==> src/rtl/painel_pkg.sv <==
// painel_pkg: shared mode, direction and FSM state constants for the display scroll register.
package painel_pkg;
  localparam logic [1:0] MODE_HOLD  = 2'b00;
  localparam logic [1:0] MODE_SHIFT = 2'b01;
  localparam logic [1:0] MODE_ROT   = 2'b10;
  localparam logic [1:0] MODE_RSVD  = 2'b11;
  localparam logic DIR_LEFT  = 1'b0;
  localparam logic DIR_RIGHT = 1'b1;
  typedef enum logic {ST_IDLE = 1'b0, ST_RUN = 1'b1} state_t;
endpackage

==> src/rtl/painel_prescaler.sv <==
// painel_prescaler: reloadable down-counter; clk/clr_n, load+value reload, en counts down to 0 and holds, zero flags cnt==0.
module painel_prescaler #(
  parameter int W = 16
) (
  input  logic         clk,
  input  logic         clr_n,
  input  logic         load,
  input  logic         en,
  input  logic [W-1:0] value,
  output logic         zero
);
  logic [W-1:0] cnt;
  always_ff @(posedge clk or negedge clr_n)
    if (!clr_n) cnt <= '0;
    else if (load) cnt <= value;
    else if (en && cnt != '0) cnt <= cnt - 1'b1;
  assign zero = cnt == '0;
endmodule

==> src/rtl/painel_scroll_reg.sv <==
// painel_scroll_reg: STEP-wise shift/rotate display register with timed auto-scroll; ports: load/d, mode/dir/fill, step, start/n_steps/div/stop -> q, busy, tick, done.
module painel_scroll_reg
  import painel_pkg::*;
#(
  parameter int WIDTH = 28,
  parameter int STEP  = 7,
  parameter int DIV_W = 16,
  parameter int CNT_W = 8
) (
  input  logic             clk,
  input  logic             clr_n,
  input  logic             load,
  input  logic [WIDTH-1:0] d,
  input  logic [1:0]       mode,
  input  logic             dir,
  input  logic [STEP-1:0]  fill,
  input  logic             step,
  input  logic             start,
  input  logic [CNT_W-1:0] n_steps,
  input  logic [DIV_W-1:0] div,
  input  logic             stop,
  output logic [WIDTH-1:0] q,
  output logic             busy,
  output logic             tick,
  output logic             done
);
  state_t state, state_nx;
  logic [DIV_W-1:0] div_eff, div_in, reload;
  logic [CNT_W-1:0] rem;
  logic [STEP-1:0] ins;
  logic [WIDTH-1:0] stepped;
  logic pre_zero, start_ok, run_step, apply, last;
  always_comb begin
    div_in   = div == '0 ? DIV_W'(1) : div;
    start_ok = state == ST_IDLE && start && !load;
    run_step = state == ST_RUN && pre_zero && !load && !stop;
    apply    = run_step || (state == ST_IDLE && step && !load && !start);
    last     = run_step && rem == CNT_W'(1);
    reload   = (start_ok ? div_in : div_eff) - 1'b1;
    // rotate re-inserts the digit falling off the far end; shift inserts fill
    ins      = mode == MODE_ROT ? (dir == DIR_RIGHT ? q[STEP-1:0] : q[WIDTH-1 -: STEP]) : fill;
    stepped  = (mode == MODE_HOLD || mode == MODE_RSVD) ? q :
               dir == DIR_LEFT ? WIDTH'({q, ins}) : WIDTH'({ins, q} >> STEP);
    state_nx = state;
    state_nx = (load || (state == ST_RUN && stop) || last) ? ST_IDLE : start_ok ? ST_RUN : state;
  end
  always_ff @(posedge clk or negedge clr_n)
    if (!clr_n) state <= ST_IDLE;
    else state <= state_nx;
  always_ff @(posedge clk or negedge clr_n)
    if (!clr_n) begin
      q       <= '0;
      tick    <= 1'b0;
      done    <= 1'b0;
      rem     <= '0;
      div_eff <= '0;
    end else begin
      q       <= load ? d : apply ? stepped : q;
      tick    <= apply;
      done    <= last;
      rem     <= start_ok ? n_steps : (run_step && rem != '0) ? rem - 1'b1 : rem;
      div_eff <= start_ok ? div_in : div_eff;
    end
  painel_prescaler #(.W(DIV_W)) u_pre (
    .clk   (clk),
    .clr_n (clr_n),
    .load  (start_ok || run_step),
    .en    (state == ST_RUN),
    .value (reload),
    .zero  (pre_zero)
  );
  assign busy = state == ST_RUN;
endmodule

==> config.mk <==
export PLATFORM = asap7
export DESIGN_NAME = painel_scroll_reg
export DESIGN_NICKNAME = d
export VERILOG_FILES = /design/src/rtl/painel_pkg.sv /design/src/rtl/painel_prescaler.sv /design/src/rtl/painel_scroll_reg.sv
export SDC_FILE = /design/constraint.sdc
export NUM_CORES = 1
export LEC_CHECK = 0
export BUFFER_PORTS_ARGS = -buffer_cell BUFx2_ASAP7_75t_R
export CAP_MARGIN = 40
export CORE_MARGIN = 1
export CORE_UTILIZATION = 62
export CORNER = BC
export CTS_CLUSTER_DIAMETER = 30
export DETAILED_ROUTE_END_ITERATION = 6
export GPL_TIMING_DRIVEN = 0
export HOLD_SLACK_MARGIN = 12.0
export PLACE_DENSITY = 0.92
export SYNTH_ARGS = -nofsm -noshare
export SYNTH_HDL_FRONTEND = slang
export SYNTH_SLANG_ARGS = --single-unit
==> constraint.sdc <==
# times in ps, capacitances in fF
create_clock -name clk -period 520 [get_ports clk]
set_clock_uncertainty 15 [all_clocks]
set_input_delay 26 -clock clk [delete_from_list [all_inputs] [get_ports clk]]
set_output_delay 26 -clock clk [all_outputs]
set_load 1 [all_outputs]
==> results of run 1 <==
-- cell type report --
cell class,instances,area [um^2],area share
plain buffers,38,2.92,0.0301
clock buffers,13,1.47,0.0152
clock inverters,2,0.175,0.00181
inverters,63,2.81,0.0291
multi-input cells,387,39.1,0.404
flip-flops and latches,71,26.9,0.278
well taps,78,2.27,0.0235
tie cells,71,3.11,0.0321
repair buffers,244,18.0,0.186
-- cells in the final DEF, fill, tap and decap left out, drive strengths merged, types with 16 or more instances in the layout --
| cell type | count |
|---|---|
| AND2 | 16 |
| AND4 | 24 |
| OA21 | 40 |
| AND3 | 21 |
| DFFASRHQN | 71 |
| NOR2 | 42 |
| OR3 | 34 |
| AO21 | 53 |
| NAND2 | 50 |
| INV | 65 |
| BUF | 295 |
| AOI21 | 17 |
| TIEHI | 71 |
| OA211 | 39 |
-- worst max-delay path, cell delays in order, from the launching register on --
cell and delay (ps):
DFFASRHQNx1 55, AND4x1 32, AND5x2 45, NOR2x2 25, OA31x2 25, OR5x1 34
BUFx6f 18, OR3x1 25, OA211x2 25, OR4x1 25
-- routing by layer --
metal	up-vias	wire length, um	track usage
M5	0	91	0.0532
M3	956	1180	0.366
M6	0	0	0
M7	-	0	0
M1	2520	-	-
M2	3757	597	0.324
M4	129	338	0.0323
-- registers in the layout, indices dropped and copies added (netlist names) --
| signal | cells |
|---|---|
| div_eff | 16 |
| done | 1 |
| u_pre.cnt | 16 |
| busy | 1 |
| rem | 8 |
| tick | 1 |
| q | 28 |
-- path summary, 6_finish.rpt --
path | startpoint | to | cells after the start | slack [ps]
worst max register to register | u_pre.cnt[0]$_DFFE_PN0P_ | u_pre.cnt[15]$_DFFE_PN0P_ | 9 | 187
worst max-delay path | u_pre.cnt[0]$_DFFE_PN0P_ | u_pre.cnt[15]$_DFFE_PN0P_ | 9 | 187
worst min-delay path | div[6] | div_eff[6]$_DFF_PN0_ | 5 | 12
min in group asynchronous | clr_n | q[8]$_DFFE_PN0P_ | 6 | 18
max in group asynchronous | clr_n | div_eff[7]$_DFF_PN0_ | 5 | 432
worst min register to register | q[26]$_DFFE_PN0P_ | q[26]$_DFFE_PN0P_ | 1 | 28
-- stage by stage --
step,setup WS [ps],std cells,hold WS (ps),area [um^2]
floorplan,221,630,-5.90,74.8
global placement,202,805,26.6,84.2
detailed placement,199,806,26.4,84.5
CTS,195,959,12.0,96.2
global route,184,967,12.1,96.8
finish,187,967,12.0,96.8
-- logic make-up after synthesis --
| group | count (synthesis) | synth area share |
|---|---|---|
| buf+inv | 101 | 0.0798 |
| flops | 71 | 0.375 |
| compound gates | 171 | 0.259 |
| other cells | 1 | 0.000609 |
| simple gates | 208 | 0.268 |
| xor+xnor | 8 | 0.0179 |
-- repair_timing --
action                    4_1_cts  5_1_grt
hold buffers                  138        8
resized for setup               0        0
hold endpoints to repair       84        8
setup buffers                   0        0
-- power by group through the flow --
stage	registers, mW	clock network (mW)	logic [mW]
2_1_floorplan	0.290	0	0.254
3_3_place_gp	0.297	0	0.297
3_5_place_dp	0.298	0	0.304
4_1_cts	0.294	0.143	0.334
5_1_grt	0.299	0.152	0.355
6_report	0.297	0.146	0.346
==> results.toml, run 1 <==
[layout]
area_growth_pct = 34.9
final_util = 0.860
layout-drive-gt1-share = 0.469
antenna_cells = 0
nets = 953
nFillCells = 389

[drt]
drtIter0Drc = 200
wl_um = 2210
vias = 7362
first_pass_iters = 4
vias_per_cell = 7.61
routedWlPerCell_um = 2.28
ant_nets = 0
drc_errors = 0

[grt]
grt_first_pass_wirelength_um = 3320
grt_max_degree = 38
gr-total-overflow = 0
grt_usage = 0.160
grt_pass1_vias = 6581

[yosys]
async_flop_share = 1.00
syn_inst = 560
synth_flop_cell = "DFFASRHQNx1"
syn_area_um2 = 71.8
synth_top_area_frac = 0.375
syn_avg_cell_area_um2 = 0.128
synth_common_cells = "DFFASRHQNx1 (71), INVx1 (60), AO21x1 (53), NAND2x1 (50), NOR2x1 (41)"
post-synth-top-count-cell = "DFFASRHQNx1"
yosys_warnings = 1
synth_top_area_cell = "DFFASRHQNx1"
synthDistinctLibCells = 39
ys_ff_latch = 71
ys_top_cells_by_area = "DFFASRHQNx1 (37%), AO21x1 (6.5%), OA211x2 (6.3%)"
ys_seq_area_frac = 0.375

[setup_path]
cp_data_arrival_time_ps = 361
cp.required_ps = 548
end_kind = "flip-flop"
cp-start-kind = "flip-flop"
path_class = "reg -> reg"
cp_max_fo = 10

[sta]
period_minus_slack_ps = 333
setup-tns-final_ps = 0
setup_viol = 0
rsz0062_at_grt = "no"
tightest_slew_ps = 128
max_freq_ghz = 3.00
hold_viol = 0
final_max_slew_viol_count = 0
finalCritPeriodShare = 0.640
slew-limit-headroom = 0.601

[cts]
numCtsBuffers = 9
clk_path_buf_depth = 2
htreeDepth = 3
clock_latency_ps = 48
cts.clk_slew.worst_paths_ps = 17
tritoncts = "done"
root_buffer = "BUFx4"
clock-sinks = 71

[floorplanning]
std_cell_rows = 39
start_util = 0.638
die_w_um = 12.8
die-area_um2 = 163
core-area_um2 = 113
dieHeight_um = 12.8
top_level_ports = 99

[pwr]
leakagePower_nw = 52.0
pwr-share-seq = 0.376
switching_share = 0.369
pwr-share-comb = 0.438
power_mw = 0.789
p_int_mw = 0.498
p_switching_mw = 0.291
ir_worst_vdd_mv = 4.75
p_clk_frac = 0.185
power_density_nw_per_um2 = 8150

[run]
maxCapViolCount = 0

[place]
io_buffers = 97
hpwl_um = 1330
gp_routability_congestion = 0.553

[worst_hold_path]
worstHoldPathType = "in -> reg"

[outcome]
status = "completed"
Power figures use the tool's default switching activity.
==> inputs of run 2 (changes only) <==
--- a/config.mk
+++ b/config.mk
@@ -8,13 +8,13 @@
 export BUFFER_PORTS_ARGS = -buffer_cell BUFx2_ASAP7_75t_R
 export CAP_MARGIN = 40
 export CORE_MARGIN = 1
-export CORE_UTILIZATION = 62
+export CORE_UTILIZATION = 52
 export CORNER = BC
 export CTS_CLUSTER_DIAMETER = 30
 export DETAILED_ROUTE_END_ITERATION = 6
 export GPL_TIMING_DRIVEN = 0
 export HOLD_SLACK_MARGIN = 12.0
-export PLACE_DENSITY = 0.92
+export PLACE_DENSITY = 0.83
 export SYNTH_ARGS = -nofsm -noshare
 export SYNTH_HDL_FRONTEND = slang
 export SYNTH_SLANG_ARGS = --single-unit
==> constraint.sdc (replaced) <==
# times in ps, capacitances in fF
create_clock -name clk -period 290 [get_ports clk]
set_clock_uncertainty 15 [all_clocks]
set_input_delay 14.5 -clock clk [delete_from_list [all_inputs] [get_ports clk]]
set_output_delay 14.5 -clock clk [all_outputs]
set_load 1 [all_outputs]
==> results.toml, run 2 (same netlist as run 1, synthesis figures left out) <==
[outcome]
status = "finished, violations left"
violations = "negative setup slack"

[cts]
cts.clk_slew.worst_paths_ps = 18
tritoncts = "done"
clock_latency_ps = 48
numCtsBuffers = 9
root_buffer = "BUFx4"
htreeDepth = 3
clock-sinks = 71
clk_path_buf_depth = 2

[floorplanning]
start_util = 0.528
die-area_um2 = 189
dieHeight_um = 13.7
die_w_um = 13.7
std_cell_rows = 43
core-area_um2 = 136
top_level_ports = 99

[drt]
drtIter0Drc = 133
vias_per_cell = 7.10
routedWlPerCell_um = 2.13
ant_nets = 0
m2_length_um = 674
highest_layer = "M5"
vias = 7554
wl_um = 2270
wl_m3_um = 1170
wl_m4_um = 311
first_pass_iters = 4
drc_errors = 0

[sta]
period_minus_slack_ps = 305
setup_viol = 7
final_max_slew_viol_count = 0
setup-tns-final_ps = -71.6
slew-limit-headroom = 0.739
hold_viol = 0
holdWs_ps = 11.9
tightest_slew_ps = 83.6
max_freq_ghz = 3.28
finalCritPeriodShare = 1.05
layout_setup_ws_ps = -14.8
rsz0062_at_grt = "yes"

[setup_path]
cp-start-kind = "flip-flop"
end_kind = "flip-flop"
cp_max_fo = 7
rr_worst_depth = 9
path_class = "reg -> reg"
r2r-start = "u_pre.cnt[12]$_DFFE_PN0P_"
cp_data_arrival_time_ps = 324
cp.required_ps = 309
cp-startpoint = "u_pre.cnt[12]$_DFFE_PN0P_"

[place]
place_area_um2 = 85.1
gp_routability_congestion = 0.568
hpwl_um = 1360
numPlacedInstances = 815
io_buffers = 97

[pwr]
power_density_nw_per_um2 = 14300
ir_worst_vdd_mv = 6.68
leakagePower_nw = 58.3

[grt]
grt_first_pass_wirelength_um = 3260
grt_max_degree = 31
gr-total-overflow = 0
grt_usage = 0.133
grt_pass1_vias = 6657

[layout]
largest_reg_flops = 28
layout-drive-gt1-share = 0.525
nFillCells = 517
layoutNonFillerInstCount = 1064
final_cell_mix = "BUFx2 (339), DFFASRHQNx1 (71), TIEHIx1 (71), INVx1 (60), AO21x1 (53)"
antenna_cells = 0
fin_area_um2 = 105
area_growth_pct = 46.1
top_regs = "q (28), div_eff (16), u_pre.cnt (16)"
nets = 1041
regMostFlops = "q"
layout_commonest_cell = "BUFx2"

[run]
maxCapViolCount = 0

[worst_hold_path]
worstHoldPathType = "in -> reg"
worstHoldPathCells = 6
holdCritStartpoint = "d[1]"
[run 2: cell count changes in the layout (fill, tap and decap cells not counted), sizes merged]
cell and change:
BUF +89
[run 2: layout make-up]
| cell class | count | area, um^2 | area share |
|---|---|---|---|
| Buffer | 37 | 2.99 | 0.0285 |
| Clock buffer | 14 | 1.65 | 0.0157 |
| Multi-Input combinational cell | 387 | 39.5 | 0.377 |
| Tie cell | 71 | 3.11 | 0.0296 |
| Inverter | 63 | 2.81 | 0.0268 |
| Tap cell | 86 | 2.51 | 0.0239 |
| Timing Repair Buffer | 333 | 25.2 | 0.240 |
| Sequential cell | 71 | 26.9 | 0.257 |
| Clock inverter | 2 | 0.146 | 0.00139 |
[run 2: where the power goes]
part           internal [mW]  leakage [nW]  total, mW  switching, mW
logic                  0.384          48.4      0.699          0.314
registers              0.436          8.49      0.521         0.0854
clock network          0.140          1.40      0.277          0.137
total                  0.960          58.3       1.50          0.536
[run 2: through the flow]
step	worst slack (ps)	power (mW)	util
final	-14.8	1.50	0.771
after detailed placement	-20.2	1.08	0.626
after CTS	-12.8	1.42	0.736
after global routing	-17.3	1.53	0.771
after global placement	-19.2	1.07	0.621
after floorplan	-2.25	0.976	-
[run 2: critical path: stages (launching register included)]
cell and delay (ps):
DFFASRHQNx1 54, AND4x1 28, AND5x2 39, OR3x1 21, OAI21x1 12, OR5x1 39, BUFx6f 17, OR3x1 24
XOR2x2 25, AO21x1 14
[run 2: path summary, 6_finish.rpt]
check / to / slack [ps]
worst max-delay path: u_pre.cnt[14]$_DFFE_PN0P_ / -15
worst min-delay path: q[1]$_DFFE_PN0P_ / 12
worst max register to register: u_pre.cnt[14]$_DFFE_PN0P_ / -15
worst min register to register: q[25]$_DFFE_PN0P_ / 28
max in group asynchronous: busy$_DFFE_PN0P_ / 179
min in group asynchronous: q[9]$_DFFE_PN0P_ / 17
[run 2: layer usage]
| layer | vias to the layer above | track usage |
|---|---|---|
| M7 | - | 0 |
| M1 | 2696 | - |
| M6 | 0 | 0 |
| M4 | 120 | 0.0312 |
| M3 | 824 | 0.279 |
| M5 | 0 | 0.0595 |
| M2 | 3914 | 0.282 |
[run 2: timing repair]
action | in CTS | in global routing
endpoints found under the setup margin | 24 | 27
resized for setup | 3 | 16
setup buffers | 8 | 12
hold buffers | 169 | 44
cloned | 0 | 1
hold endpoints to repair | 132 | 20
pin swaps | 3 | 4
==> inputs of run 3 (changes only) <==
--- a/config.mk
+++ b/config.mk
@@ -7,8 +7,10 @@
 export LEC_CHECK = 0
 export BUFFER_PORTS_ARGS = -buffer_cell BUFx2_ASAP7_75t_R
 export CAP_MARGIN = 40
+export CELL_PAD_IN_SITES_DETAIL_PLACEMENT = 1
+export CELL_PAD_IN_SITES_GLOBAL_PLACEMENT = 1
 export CORE_MARGIN = 1
-export CORE_UTILIZATION = 52
+export CORE_UTILIZATION = 41
 export CORNER = BC
 export CTS_CLUSTER_DIAMETER = 30
 export DETAILED_ROUTE_END_ITERATION = 6
==> results.toml, run 3 (same netlist as run 1, synthesis figures left out) <==
[drt]
drc_errors = 0
wl_um = 2930
routedWlPerCell_um = 2.69
drtIter0Drc = 222
ant_nets = 0
vias = 7759
first_pass_iters = 4
vias_per_cell = 7.11

[sta]
final_max_slew_viol_count = 0
setup-tns-final_ps = -67.5
period_minus_slack_ps = 306
rsz0062_at_grt = "yes"
hold_viol = 0
finalCritPeriodShare = 1.05
slew-limit-headroom = 0.578
max_freq_ghz = 3.27
holdWs_ps = 13.1
layout_setup_ws_ps = -15.9
setup_viol = 9
tightest_slew_ps = 135

[layout]
final_util = 0.620
regMostFlops = "q"
fin_area_um2 = 106
top_regs = "q (28), div_eff (16), u_pre.cnt (16)"
seq_area_um2 = 26.9
nFillCells = 1407
area_growth_pct = 47.5
multiInputGateArea_um2 = 39.4
nets = 1058
final_cell_mix = "BUFx2 (354), DFFASRHQNx1 (71), TIEHIx1 (71), INVx1 (60), AO21x1 (51)"
layoutNonFillerInstCount = 1091
largest_reg_flops = 28
antenna_cells = 0
layout_commonest_cell = "BUFx2"
layout-drive-gt1-share = 0.533

[setup_path]
end_kind = "flip-flop"
timing.critical_path.buf_inv = 1
cp_max_fo = 7
cp_data_arrival_time_ps = 327
slowest_stage = "DFFASRHQNx1"
worstPathCellList = "AND4x1 > AND5x2 > NOR2x2 > OA31x2 > OR5x1 > BUFx6f > OR3x1 > XOR2x2 > AO21x1"
critical-path-top-delay-family = "simple AND/OR/NAND/NOR gates"
rr_worst_depth = 9
cp.required_ps = 311
crit_cells = 9
slowest_delay_ps = 47
cp-start-kind = "flip-flop"
path_class = "reg -> reg"

[place]
place_ws_ps = -20.9
io_buffers = 97
place_area_um2 = 85.1
hpwl_um = 1530
numPlacedInstances = 824
gp_routability_congestion = 0.604

[floorplanning]
top_level_ports = 99
core-area_um2 = 171
dieHeight_um = 15.2
std_cell_rows = 48
die_w_um = 15.2
start_util = 0.420
die-area_um2 = 232

[pwr]
switching_share = 0.375
power_density_nw_per_um2 = 14500
ir_worst_vdd_mv = 3.30
pwr-share-seq = 0.338
p_clk_frac = 0.179
power_mw = 1.53
p_int_mw = 0.956
pwr-share-comb = 0.482
leakagePower_nw = 58.5
p_switching_mw = 0.575

[grt]
grt_usage = 0.135
grt_pass1_vias = 7376
grtUsagem3 = 0.318
gr-total-overflow = 0
grtUsagem4 = 0.0333
grt_first_pass_wirelength_um = 3910
gr-usage-m2 = 0.259
grt_max_degree = 38
top_usage_layer = "M3"

[cts]
root_buffer = "BUFx4"
tritoncts = "done"
clk_path_buf_depth = 2
clock_latency_ps = 50
cts.clk_slew.worst_paths_ps = 19
htreeDepth = 3
clock-sinks = 71
numCtsBuffers = 9

[worst_hold_path]
worstHoldPathType = "in -> reg"
worstHoldPathCells = 6

[run]
maxCapViolCount = 0

[outcome]
status = "finished, violations left"
violations = "negative setup slack"
-- run 3: cell types whose count changed in the layout (fill, tap and decap cells not counted), moves of 2 or more --
cell	change
AO21x1	-2
AO21x2	+2
BUFx2	+15
BUFx3	+4
BUFx6f	-2
-- run 3: cell type report --
type                       instances  area share
timing repair buffer             353       0.249
sequential                        71       0.254
clock inverter                     4     0.00303
multi-input combinational        387       0.372
inverter                          63      0.0266
buffer                            34      0.0258
tie                               71      0.0293
clock buffer                      12      0.0132
tap                               96      0.0264
-- run 3: final timing paths --
| path | start | end | slack, ps |
|---|---|---|---|
| max in group asynchronous | clr_n | div_eff[1]$_DFF_PN0_ | 196 |
| worst min register to register | q[25]$_DFFE_PN0P_ | q[25]$_DFFE_PN0P_ | 28 |
| worst max register to register | u_pre.cnt[13]$_DFFE_PN0P_ | u_pre.cnt[14]$_DFFE_PN0P_ | -16 |
| worst max-delay path | u_pre.cnt[13]$_DFFE_PN0P_ | u_pre.cnt[14]$_DFFE_PN0P_ | -16 |
| worst min-delay path | n_steps[4] | rem[4]$_DFFE_PN0P_ | 13 |
| min in group asynchronous | clr_n | q[17]$_DFFE_PN0P_ | 24 |
-- run 3: routing by layer --
metal,routed length (um),vias to the layer above,share of wire
M1,-,2731,-
M2,866,4222,0.30
M3,1640,681,0.56
M4,299,117,0.10
M5,114,4,0.039
M6,2,4,0.00068
M7,2,-,0.00068
-- run 3: worst min-delay path: cells and delay by family --
family | cells | cell delay, ps
compound gates | 2 | 28
buf+inv | 4 | 48
-- run 3: power by group through the flow --
stage,Combinational [mW],Clock [mW],Sequential (mW)
detailed placement,0.553,0,0.534
global route,0.760,0.284,0.522
CTS,0.689,0.269,0.512
global placement,0.539,0,0.534
floorplan,0.456,0,0.520
finish,0.739,0.274,0.518
-- run 3: what timing repair did --
item / CTS / global route
setup buffers: 25 / 1
endpoints found under the hold margin: 97 / 22
resized for setup: 8 / 5
hold buffers: 176 / 52
pin swaps: 10 / 1
endpoints found under the setup margin: 28 / 27
gates cloned: 1 / 0
